`config.mk`:
```
export PLATFORM = asap7
export DESIGN_NAME = current_sense_scheduler
export DESIGN_NICKNAME = d
export VERILOG_FILES = /design/src/rtl/current_sense_scheduler.sv
export SDC_FILE = /design/constraint.sdc
export NUM_CORES = 1
export LEC_CHECK = 0
export BUFFER_PORTS_ARGS = -buffer_cell BUFx2_ASAP7_75t_R
export CORE_MARGIN = 3
export CORE_UTILIZATION = 40
export CORNER = TC
export DETAILED_ROUTE_END_ITERATION = 6
export PLACE_DENSITY_LB_ADDON = 0.25
export SLEW_MARGIN = 20
export SYNTH_ARGS = -nofsm -noshare
export SYNTH_HDL_FRONTEND = slang
export SYNTH_SLANG_ARGS = --single-unit
```
`constraint.sdc`:
```
# times in ps, capacitances in fF
create_clock -name clk -period 530 [get_ports clk]
set_input_delay 132.5 -clock clk [delete_from_list [all_inputs] [get_ports clk]]
set_output_delay 132.5 -clock clk [all_outputs]
set_load 0.5 [all_outputs]
```
`src/rtl/current_sense_scheduler.sv`:
```
// current_sense_scheduler: sequences TLI4970 current-sensor reads over a shared
// SPI engine once per update period. Each enabled channel gets one 16-bit
// transfer. Current frames are decoded to signed mA; status frames and
// transfer timeouts raise sticky per-channel error flags.
// Optional feature: define CURRENT_SENSE_OVERCURRENT_EN to enable per-channel
// sticky overcurrent flags against overcurrent_limit.
module current_sense_scheduler #(
    parameter int unsigned NUM_SENSORS    = 4,
    parameter int unsigned CLOCK_FREQ     = 16_000_000,
    parameter int unsigned UPDATE_FREQ    = 1000,
    parameter int unsigned TIMEOUT_CYCLES = 1024
) (
    input  logic                     clk,
    input  logic                     reset,
    input  logic                     enable,
    input  logic [NUM_SENSORS-1:0]   chan_mask,
    output logic                     xfer_req,
    output logic [2:0]               xfer_sel,
    input  logic                     xfer_done,
    input  logic [15:0]              xfer_data,
    output logic [16*NUM_SENSORS-1:0] current,
    output logic [NUM_SENSORS-1:0]   chan_valid,
    output logic [NUM_SENSORS-1:0]   chan_error,
    output logic                     sweep_done,
    output logic                     overrun,
    input  logic                     err_clear,
    input  logic [14:0]              overcurrent_limit,
    output logic [NUM_SENSORS-1:0]   overcurrent
);

    localparam int unsigned PERIOD = CLOCK_FREQ / UPDATE_FREQ;
    localparam int unsigned CNT_W  = (PERIOD > 1) ? $clog2(PERIOD) : 1;
    localparam int unsigned TMO_W  = $clog2(TIMEOUT_CYCLES + 1);
    localparam int unsigned IDX_W  = (NUM_SENSORS > 1) ? $clog2(NUM_SENSORS) : 1;

    typedef enum logic [2:0] {
        IDLE,
        SELECT,
        WAIT,
        STORE,
        NEXT
    } state_t;

    state_t state, state_next;

    logic [CNT_W-1:0]       period_cnt;
    logic                   tick;
    logic [NUM_SENSORS-1:0] mask_q;
    logic [IDX_W-1:0]       chan_idx;
    logic [TMO_W-1:0]       wait_cnt;
    logic                   timeout;
    logic [15:0]            data_q;
    logic [15:0]            frame_val;
    logic [15:0]            cur_q [NUM_SENSORS];

    logic                   first_found;
    logic [IDX_W-1:0]       first_idx;
    logic                   next_found;
    logic [IDX_W-1:0]       next_idx;
    logic                   start_sweep;

    assign tick        = (period_cnt == CNT_W'(PERIOD - 1));
    assign timeout     = (wait_cnt == TMO_W'(TIMEOUT_CYCLES - 1));
    assign frame_val   = {3'b000, data_q[12:0]} - 16'd4096;
    assign start_sweep = tick && enable && first_found;

    // Free-running period counter; the wrap cycle is the sweep tick.
    always_ff @(posedge clk) begin
        if (reset) begin
            period_cnt <= '0;
        end else if (tick) begin
            period_cnt <= '0;
        end else begin
            period_cnt <= period_cnt + 1'b1;
        end
    end

    // Lowest set bit of the live mask, and next set bit above the current channel in the sampled mask.
    always_comb begin
        first_found = 1'b0;
        first_idx   = '0;
        next_found  = 1'b0;
        next_idx    = '0;
        for (int unsigned i = 0; i < NUM_SENSORS; i++) begin
            if (chan_mask[i] && !first_found) begin
                first_found = 1'b1;
                first_idx   = IDX_W'(i);
            end
            if (mask_q[i] && (i > 32'(chan_idx)) && !next_found) begin
                next_found = 1'b1;
                next_idx   = IDX_W'(i);
            end
        end
    end

    // Sweep state register.
    always_ff @(posedge clk) begin
        if (reset) begin
            state <= IDLE;
        end else begin
            state <= state_next;
        end
    end

    // Next-state logic for the sweep sequencer.
    always_comb begin
        state_next = state;
        case (state)
            IDLE:    if (start_sweep) state_next = SELECT;
            SELECT:  state_next = WAIT;
            WAIT: begin
                if (xfer_done) begin
                    state_next = STORE;
                end else if (timeout) begin
                    state_next = NEXT;
                end
            end
            STORE:   state_next = NEXT;
            NEXT:    state_next = next_found ? SELECT : IDLE;
            default: state_next = IDLE;
        endcase
    end

    // Transfer handshake, frame decode and per-channel status registers.
    // Clears are written before sets so a coincident error event wins.
    always_ff @(posedge clk) begin
        if (reset) begin
            xfer_req   <= 1'b0;
            xfer_sel   <= '0;
            mask_q     <= '0;
            chan_idx   <= '0;
            wait_cnt   <= '0;
            data_q     <= '0;
            chan_valid <= '0;
            chan_error <= '0;
            sweep_done <= 1'b0;
            overrun    <= 1'b0;
            for (int unsigned i = 0; i < NUM_SENSORS; i++) begin
                cur_q[i] <= '0;
            end
        end else begin
            sweep_done <= 1'b0;
            if (err_clear) begin
                chan_error <= '0;
                overrun    <= 1'b0;
            end
            if (tick && (state != IDLE)) begin
                overrun <= 1'b1;
            end
            case (state)
                IDLE: begin
                    if (start_sweep) begin
                        mask_q   <= chan_mask;
                        chan_idx <= first_idx;
                    end
                end
                SELECT: begin
                    xfer_req <= 1'b1;
                    xfer_sel <= 3'(chan_idx);
                    wait_cnt <= '0;
                end
                WAIT: begin
                    if (xfer_done) begin
                        xfer_req <= 1'b0;
                        data_q   <= xfer_data;
                    end else if (timeout) begin
                        xfer_req             <= 1'b0;
                        chan_error[chan_idx] <= 1'b1;
                        chan_valid[chan_idx] <= 1'b0;
                    end else begin
                        wait_cnt <= wait_cnt + 1'b1;
                    end
                end
                STORE: begin
                    if (data_q[15]) begin
                        chan_valid[chan_idx] <= 1'b0;
                        chan_error[chan_idx] <= 1'b1;
                    end else begin
                        cur_q[chan_idx]      <= frame_val;
                        chan_valid[chan_idx] <= 1'b1;
                    end
                end
                NEXT: begin
                    if (next_found) begin
                        chan_idx <= next_idx;
                    end else begin
                        sweep_done <= 1'b1;
                    end
                end
                default: ;
            endcase
        end
    end

    for (genvar g = 0; g < NUM_SENSORS; g++) begin : g_cur
        assign current[16*g +: 16] = cur_q[g];
    end

    // Bits 14:13 of a frame carry no current information.
    logic unused_frame_bits;
    assign unused_frame_bits = ^data_q[14:13];

`ifdef CURRENT_SENSE_OVERCURRENT_EN
    logic [15:0]            frame_mag;
    logic [NUM_SENSORS-1:0] oc_q;

    assign frame_mag = frame_val[15] ? (~frame_val + 16'd1) : frame_val;

    // Sticky overcurrent flag per channel, raised on a current frame whose magnitude exceeds the limit.
    always_ff @(posedge clk) begin
        if (reset) begin
            oc_q <= '0;
        end else begin
            if (err_clear) begin
                oc_q <= '0;
            end
            if ((state == STORE) && !data_q[15] && (frame_mag > {1'b0, overcurrent_limit})) begin
                oc_q[chan_idx] <= 1'b1;
            end
        end
    end

    assign overcurrent = oc_q;
`else
    logic unused_limit;
    assign unused_limit = ^overcurrent_limit;
    assign overcurrent  = '0;
`endif

endmodule

```
==> results of run 1 <==
kinds of logic after synthesis:
logic type	Yosys count
flops	115
compound gates	178
other cells	1
xor+xnor	5
buf+inv	159
simple gates	115
registers in the layout, summed over array words and instances, names as in the netlist:
signal      flops
chan_error      4
sweep_done      1
chan_valid      4
mask_q          3
overrun         1
period_cnt     14
state           3
data_q         14
cur_q          55
xfer_req        1
chan_idx        2
wait_cnt       11
xfer_sel        2
power groups by stage:
| stage | registers, mW | clock network, mW | logic, mW |
|---|---|---|---|
| finish | 0.299 | 0.294 | 0.0807 |
| global route | 0.300 | 0.306 | 0.0853 |
| CTS | 0.299 | 0.297 | 0.0807 |
| detailed placement | 0.307 | 0 | 0.0803 |
| global placement | 0.307 | 0 | 0.0791 |
| floorplan | 0.304 | 0 | 0.0697 |
cells in the final DEF, fill, tap and decap left out, types with 4 or more instances in the layout:
master,instances
INVx1_ASAP7_75t_R,110
AO32x1_ASAP7_75t_R,12
INVx3_ASAP7_75t_R,7
OA211x2_ASAP7_75t_R,47
NOR2x1_ASAP7_75t_R,7
BUFx10_ASAP7_75t_R,16
OR4x1_ASAP7_75t_R,9
OR5x1_ASAP7_75t_R,6
NAND2x1_ASAP7_75t_R,22
BUFx2_ASAP7_75t_R,102
XOR2x2_ASAP7_75t_R,4
TIELOx1_ASAP7_75t_R,5
AO21x1_ASAP7_75t_R,61
AOI21x1_ASAP7_75t_R,20
AND2x2_ASAP7_75t_R,12
AND3x1_ASAP7_75t_R,22
OR3x1_ASAP7_75t_R,21
AOI211x1_ASAP7_75t_R,5
OR2x2_ASAP7_75t_R,10
BUFx3_ASAP7_75t_R,4
DFFHQNx1_ASAP7_75t_R,115
AND4x1_ASAP7_75t_R,4
OAI21x1_ASAP7_75t_R,9
OAI22x1_ASAP7_75t_R,13
OA21x2_ASAP7_75t_R,9
area by class of cell:
type / instances / area (µm²) / share of cell area (%)
Sequential cell: 115 / 33.53 / 39.38
Multi-Input combinational cell: 298 / 30.91 / 36.30
Timing Repair Buffer: 103 / 7.567 / 8.885
Inverter: 111 / 4.870 / 5.718
Clock buffer: 24 / 4.695 / 5.513
Tap cell: 98 / 2.858 / 3.356
Clock inverter: 7 / 0.5103 / 0.5992
Tie cell: 5 / 0.2187 / 0.2568
worst max-delay path, delay by kind of cell (launching register included):
family	cells	cell delay, ps
AO/OA/AOI/OAI	2	89
buffers and inverters	1	32
flip-flops	1	65
AND/OR/NAND/NOR	2	186
routing by layer:
layer  routed length, µm  track usage (%)  up-vias  share of wire (%)
M7                     0                0        -                  0
M6                     0                0        0                  0
M5                   114            2.695        0                6.5
M4                   136            2.592       78                7.7
M3                   816            10.48      251                 46
M2                   689            11.60     2839                 39
M1                     -                -     2083                  -
path summary, 6_finish.rpt:
kind,to,slack (ps),cells past startpoint
worst max register to register,state[0]$_SDFFE_PP0P_,122,5
worst min register to register,cur_q[3][5]$_DFFE_PP_,53,1
worst min-delay path,cur_q[3][5]$_DFFE_PP_,53,1
worst max-delay path,state[0]$_SDFFE_PP0P_,122,5
per-stage QoR:
stage	cells	worst slack, ps	hold WS (ps)
after floorplan	577	191.0	51.38
after global placement	730	144.6	52.95
after detailed placement	730	137.7	52.71
after CTS	761	132.5	53.28
after global routing	761	103.4	54.58
final	761	122.0	53.01
==> results.md, run 1 <==
- Leading cell type by number of instances after synthesis: DFFHQNx1_ASAP7_75t_R
- Number of DRC markers after the initial detailed-route iteration: 104
- Fraction of the mapped netlist area in compound gates: 26.85%
- Width of the chip: 19.50 µm
- Share of total power in sequential cells: 44.4%
- Nets@finish: 691
- Required time worst endpoint: 591 ps
- Number of buffers inserted for hold repair after clock tree synthesis: 0
- Combinational power share: 12.0%
- Xor/xnor cell area share of the yosys netlist: 1.100%
- Total power density per cell area: 7908 nW/µm²
- Area enclosed by the die boundary: 380.3 µm²
- Distinct cell type count after synthesis: 28
- Post-Synthesis Mean Instance Area: 0.1273 µm²
- Reg clk slew, reported paths: 14 ps
- Diode count: 0
- Peak fanout along the critical path: 24
- Seq/Total Area, Yosys: 45.99%
- # setup viols final: 0
- I/O Buffers: 99
- Number of standard cells after synthesis: 573
- Final hold violations: 0
- Adder-cell share of the synthesized area: 0%
- Total clock buffers created by CTS: 17
- Starting Density: 40.99%
- Outcome: finished, final reports clean
- Post-layout total power: 0.6735 mW
- Maximum number of pins on one net before global-route repair: 38
- Floorplan core area: 177.9 µm²
- Synthesized area: 72.92 µm²
- DR vias/cell: 6.900
- Post-detailed-route count of antenna-violating nets: 0
- Max-cap violation count: 0
- Total clock sinks: 115
- Overflow left after global routing: 0
- Clock root buffer: BUFx4_ASAP7_75t_R
- Class of the most critical setup path: register to register
- Clock period minus worst slack: 408.0 ps
- Post-CTS Setup Repair Bufs: 0
- Final core area utilization: 47.87%
- Number of global-route vias before repair: 4947
- Worst hold path startpoint: cur_q[3][5]$_DFFE_PP_
- Share of layout cells above drive strength 1: 33.03%
- Worst-case headroom to the max-slew limit: 43.06%
- Largest family of logic cells by synthesized area: compound AO/OA/AOI/OAI gates
- CP max stage delay: 99 ps
- Post-synth top cells: DFFHQNx1_ASAP7_75t_R, INVx1_ASAP7_75t_R, AO21x1_ASAP7_75t_R, BUFx2_ASAP7_75t_R, OA211x2_ASAP7_75t_R
- Post_cts resized: 0
- P_sw: 0.1667 mW
- RSZ-0062 raised after global routing: no
- Cell-by-cell trace of the critical path: INVx1, AND3x1, NAND2x1, OA211x2, AOI211x1
- Global-route wire length before repair: 2.717 mm
- RR Startpoint: state[1]$_SDFFE_PP0P_
- Critical Path End Type: register
- Worst setup path startpoint: state[1]$_SDFFE_PP0P_
- I/O pin cnt: 122
- Final RePlAce weighted congestion: 0.5509
- Top-area cell type share of the netlist area: 45.99%
- Switching fraction of total power: 24.75%
- DRC errors left: 0
- Main area contributors after synthesis: DFFHQNx1_ASAP7_75t_R, OA211x2_ASAP7_75t_R, AO21x1_ASAP7_75t_R
- TritonCTS clock tree: done
- Simple-gate share of the synthesized area: 14.44%
- Part of the cycle the worst path needs: 76.98%
- Overall fraction of global-route tracks in use: 5.584%
- Detailed placement HPWL: 1.331 mm
- Synth Warn #: 1
- Count of standard-cell rows: 49
- Cell type of the slowest stage on the worst timing path: AND3x1_ASAP7_75t_R
- Final std cell area, no fill: 85.16 µm²
- Aggregate routed wire length: 1.758 mm
- Internal power of the cells: 0.5067 mW
- Vert. Die Dim: 19.50 µm
- Worst clock skew: 4.737 ps
- Vias: 5251
- Most common flop cell mapped by yosys: DFFHQNx1_ASAP7_75t_R
- Clock Latency Late Sink: 82 ps
- Power share of the clock group: 43.6%
- Cell accounting for the most synthesized area: DFFHQNx1_ASAP7_75t_R
- Synthesis-to-finish area growth: 16.80%
- Flops & latches, synth: 115
- Startpoint class of the critical path: register
- Average detailed-routed wire length per instance: 2.310 µm
- Max Fclk: 2.451 GHz
- CTS max path bufs: 2
- Data arrival time of the critical path: 469 ps
- Final slew viol count: 0
- Async S/R FF share, synth: 0%
- Worst VDD drop: 2.166 mV
- Leakage power summed over all cells: 84.59 nW
- Post-Place Cell Area: 79.96 µm²
- Drt first pass iters: 4
- Total of fill cells in the finished design: 896
- Transition time of the tightest slew-check pin: 182.2 ps
- H-tree lvl count: 4
- Accumulated negative setup slack: 0 ps
- Min-Delay Path Class: register to register
Note: power is estimated with default switching activity, not from simulation.
==> run 2: changes to the inputs <==
- ABC_AREA: unset -> 1
- clock period: 530 -> 370 ps (I/O delays scaled with it)
==> run 2 against run 1 <==
Effect of this change: non-clock buffer count is 2 higher; count of clock-buffer cells in the layout fell by 2; critical path type unchanged; clock power increased by 56%; global-route usage down 0.45 points; sequential cell count did not move; highest routed layer unchanged.
==> results.md, run 2 <==
- Clock Latency Late Sink: 83 ps (about the same)
- Required time worst endpoint: 447 ps (-144 ps)
- Number of global-route vias before repair: 4811 (-2.7%)
- Average detailed-routed wire length per instance: 2.077 µm (-10%)
- Reg clk slew, reported paths: 15 ps (about the same)
- Class of the most critical setup path: register to register
- Outcome: finished, final reports clean
- Worst-case headroom to the max-slew limit: 65.54% (+22 points)
- Final RePlAce weighted congestion: 0.5513 (about the same)
- Internal power of the cells: 0.6812 mW (+34%)
- RSZ-0062 raised after global routing: no
- Peak fanout along the critical path: 11 (-54%)
- TritonCTS clock tree: done
- Seq/Total Area, Yosys: 44.27% (-1.7 points)
- Register bank with the most flops: cur_q
- Number of standard cells after synthesis: 596 (+4.0%)
- Worst VDD drop: 3.797 mV (+75%)
- Vias: 5057 (-3.7%)
- Synth Warn #: 1 (unchanged)
- Number of DRC markers after the initial detailed-route iteration: 60 (-42%)
- Area enclosed by the die boundary: 390.5 µm² (+2.7%)
- Area of the multi-input gates: 33.64 µm² (+8.8%)
- Synthesized area: 75.74 µm² (+3.9%)
- I/O pin cnt: 122 (unchanged)
- Async S/R FF share, synth: 0% (unchanged)
- Register area: 33.53 µm² (unchanged)
- Diode count: 0 (unchanged)
- Count of standard-cell rows: 50 (+2.0%)
- Data arrival time of the critical path: 379 ps (-91 ps)
- Biggest regs: cur_q: 55 flops, data_q: 14 flops, period_cnt: 14 flops
- Worst clock skew: 5.438 ps (+0.7012 ps)
- Final std cell area, no fill: 89.74 µm² (+5.4%)
- Clock period minus worst slack: 301.6 ps (-106.4 ps)
- Post-layout total power: 0.8876 mW (+32%)
- Vert. Die Dim: 19.76 µm (+1.3%)
- Switching fraction of total power: 23.24% (-1.5 points)
- Distinct cell type count after synthesis: 37 (+32%)
- Combinational power share: 5.3% (-6.7 points)
- Flops & latches, synth: 115 (unchanged)
- Total clock buffers created by CTS: 17 (unchanged)
- Leading cell type by number of instances after synthesis: INVx1_ASAP7_75t_R
- Top-area cell type share of the netlist area: 44.27% (-1.7 points)
- Final-layout worst hold slack: 36.42 ps (-16.59 ps)
- Post-detailed-route count of antenna-violating nets: 0 (unchanged)
- Worst R2R Setup Slack: 68 ps (-54 ps)
- Final hold violations: 0 (unchanged)
- Post-Place Cell Area: 83.59 µm² (+4.5%)
- Min-Delay Path Class: input pin to register
- Number of buffers inserted for hold repair after clock tree synthesis: 0 (unchanged)
- Max Fclk: 3.316 GHz (+35%)
- H-tree lvl count: 4 (unchanged)
- Final slew viol count: 0 (unchanged)
- Nets@finish: 729 (+5.5%)
- Post-Synthesis Mean Instance Area: 0.1271 µm² (-0.13%)
- Max-cap violation count: 0 (unchanged)
- Maximum number of pins on one net before global-route repair: 29 (-24%)
- Global-route wire length before repair: 2.532 mm (-6.8%)
- Total clock sinks: 115 (unchanged)
- Leakage power summed over all cells: 87.84 nW (+3.8%)
- Detailed placement HPWL: 1.318 mm (-0.94%)
- Critical Path End Type: register
- Post_cts resized: 0 (unchanged)
- CTS max path bufs: 2 (unchanged)
- Width of the chip: 19.76 µm (+1.3%)
- P_sw: 0.2063 mW (+24%)
- Drt first pass iters: 4 (unchanged)
- Post-CTS Setup Repair Bufs: 0 (unchanged)
- Total power density per cell area: 9890 nW/µm² (+25%)
- Main area contributors after synthesis: DFFHQNx1_ASAP7_75t_R, INVx1_ASAP7_75t_R, NOR2x1_ASAP7_75t_R
- Flip-flop count of the largest register after layout: 55 (unchanged)
- DR vias/cell: 6.305 (-8.6%)
- I/O Buffers: 99 (unchanged)
- Part of the cycle the worst path needs: 81.51% (+4.5 points)
- Leading cell types in the layout, fill and taps excluded: INVx1_ASAP7_75t_R, DFFHQNx1_ASAP7_75t_R, BUFx2_ASAP7_75t_R, NOR2x1_ASAP7_75t_R, OA21x2_ASAP7_75t_R
- DRC errors left: 0 (unchanged)
- Aggregate routed wire length: 1.666 mm (-5.2%)
- Power share of the clock group: 51.7% (+8.1 points)
- # setup viols final: 0 (unchanged)
- Startpoint class of the critical path: register
- Overflow left after global routing: 0 (unchanged)
- Transition time of the tightest slew-check pin: 110.3 ps (-71.96 ps)
- Synthesis-to-finish area growth: 18.48%
- Overall fraction of global-route tracks in use: 5.136% (-0.45 points)
- Accumulated negative setup slack: 0 ps (unchanged)
- Final core area utilization: 48.46% (+0.59 points)
- Share of layout cells above drive strength 1: 36.75% (+3.7 points)
- Clock root buffer: BUFx4_ASAP7_75t_R
- Share of total power in sequential cells: 43.0% (-1.4 points)
- Starting Density: 40.91% (-0.083 points)
- Cell accounting for the most synthesized area: DFFHQNx1_ASAP7_75t_R
- Post-synth top cells: INVx1_ASAP7_75t_R, DFFHQNx1_ASAP7_75t_R, NOR2x1_ASAP7_75t_R, OA21x2_ASAP7_75t_R
- Total of fill cells in the finished design: 959 (+7.0%)
- Most common flop cell mapped by yosys: DFFHQNx1_ASAP7_75t_R
- Floorplan core area: 185.2 µm² (+4.1%)
==> run 2: cell count changes after synthesis, moves of 12 or more <==
cell	previous run	this run
OR3x1_ASAP7_75t_R	21	5
OA21x2_ASAP7_75t_R	9	37
NOR2x1_ASAP7_75t_R	7	58
OAI22x1_ASAP7_75t_R	13	0
AO21x2_ASAP7_75t_R	0	23
OA211x2_ASAP7_75t_R	47	2
AO21x1_ASAP7_75t_R	61	22
BUFx2_ASAP7_75t_R	47	24
AO22x2_ASAP7_75t_R	0	12
==> run 2: stage by stage <==
| step | setup WS, ps | cells |
|---|---|---|
| floorplan | 96.19 | 600 |
| global placement | 76.82 | 770 |
| detailed placement | 71.43 | 770 |
| CTS | 69.61 | 802 |
| global route | 55.70 | 802 |
| finish | 68.42 | 802 |
==> run 2: kinds of logic (layout without fill, tap and decap cells) <==
group                     count (synthesis)  in the layout  share of synthesized area (%)
AOI/OAI and AO/OA                       146            146                          21.12
xor gates and xnor gates                  7              7                          1.482
buffers and inverters                   157            259                          11.26
DFF                                     115            115                          44.27
other                                     1              5                        0.05775
and+or+nand+nor                         170            170                          21.81
==> run 2: worst max-delay path, stage by stage (launching register included) <==
cell and delay (ps):
DFFHQNx1_ASAP7_75t_R 69, NOR2x2_ASAP7_75t_R 27, NAND2x2_ASAP7_75t_R 28, NOR2x2_ASAP7_75t_R 25, NAND2x2_ASAP7_75t_R 21, AO21x2_ASAP7_75t_R 46, INVx1_ASAP7_75t_R 38, NAND2x1_ASAP7_75t_R 23
AOI21x1_ASAP7_75t_R 13
==> run 2: path summary, 6_finish.rpt <==
check | start | to | cells after the start
worst max-delay path | wait_cnt[0]$_SDFFE_PP0P_ | wait_cnt[6]$_SDFFE_PP0P_ | 8
worst min-delay path | chan_mask[3] | mask_q[3]$_SDFFE_PP0P_ | 3
worst max register to register | wait_cnt[0]$_SDFFE_PP0P_ | wait_cnt[6]$_SDFFE_PP0P_ | 8
worst min register to register | cur_q[1][7]$_SDFFCE_PN0P_ | cur_q[1][7]$_SDFFCE_PN0P_ | 2
==> run 2: routing by layer <==
metal	wire [µm]	track usage, %	up-vias
M6	0	0	0
M5	107	2.132	0
M1	-	-	2069
M4	154	2.710	78
M2	640	10.29	2687
M3	763	10.00	223
M7	0	0	-
==> run 2: layout make-up <==
class	instances	share of cell area, %
multi-input cells	323	37.48
clock buffers	22	5.313
clock inverters	10	1.543
repair buffers	105	8.692
flip-flops and latches	115	37.37
inverters	122	6.109
tie cells	5	0.2437
well taps	100	3.249
==> run 2: power groups by stage <==
stage | logic (mW) | clock network (mW) | registers, mW
after global routing | 0.0503 | 0.476 | 0.381
after detailed placement | 0.0476 | 0 | 0.393
after CTS | 0.0478 | 0.463 | 0.381
after global placement | 0.0472 | 0 | 0.393
final | 0.0474 | 0.459 | 0.381
after floorplan | 0.0409 | 0 | 0.392
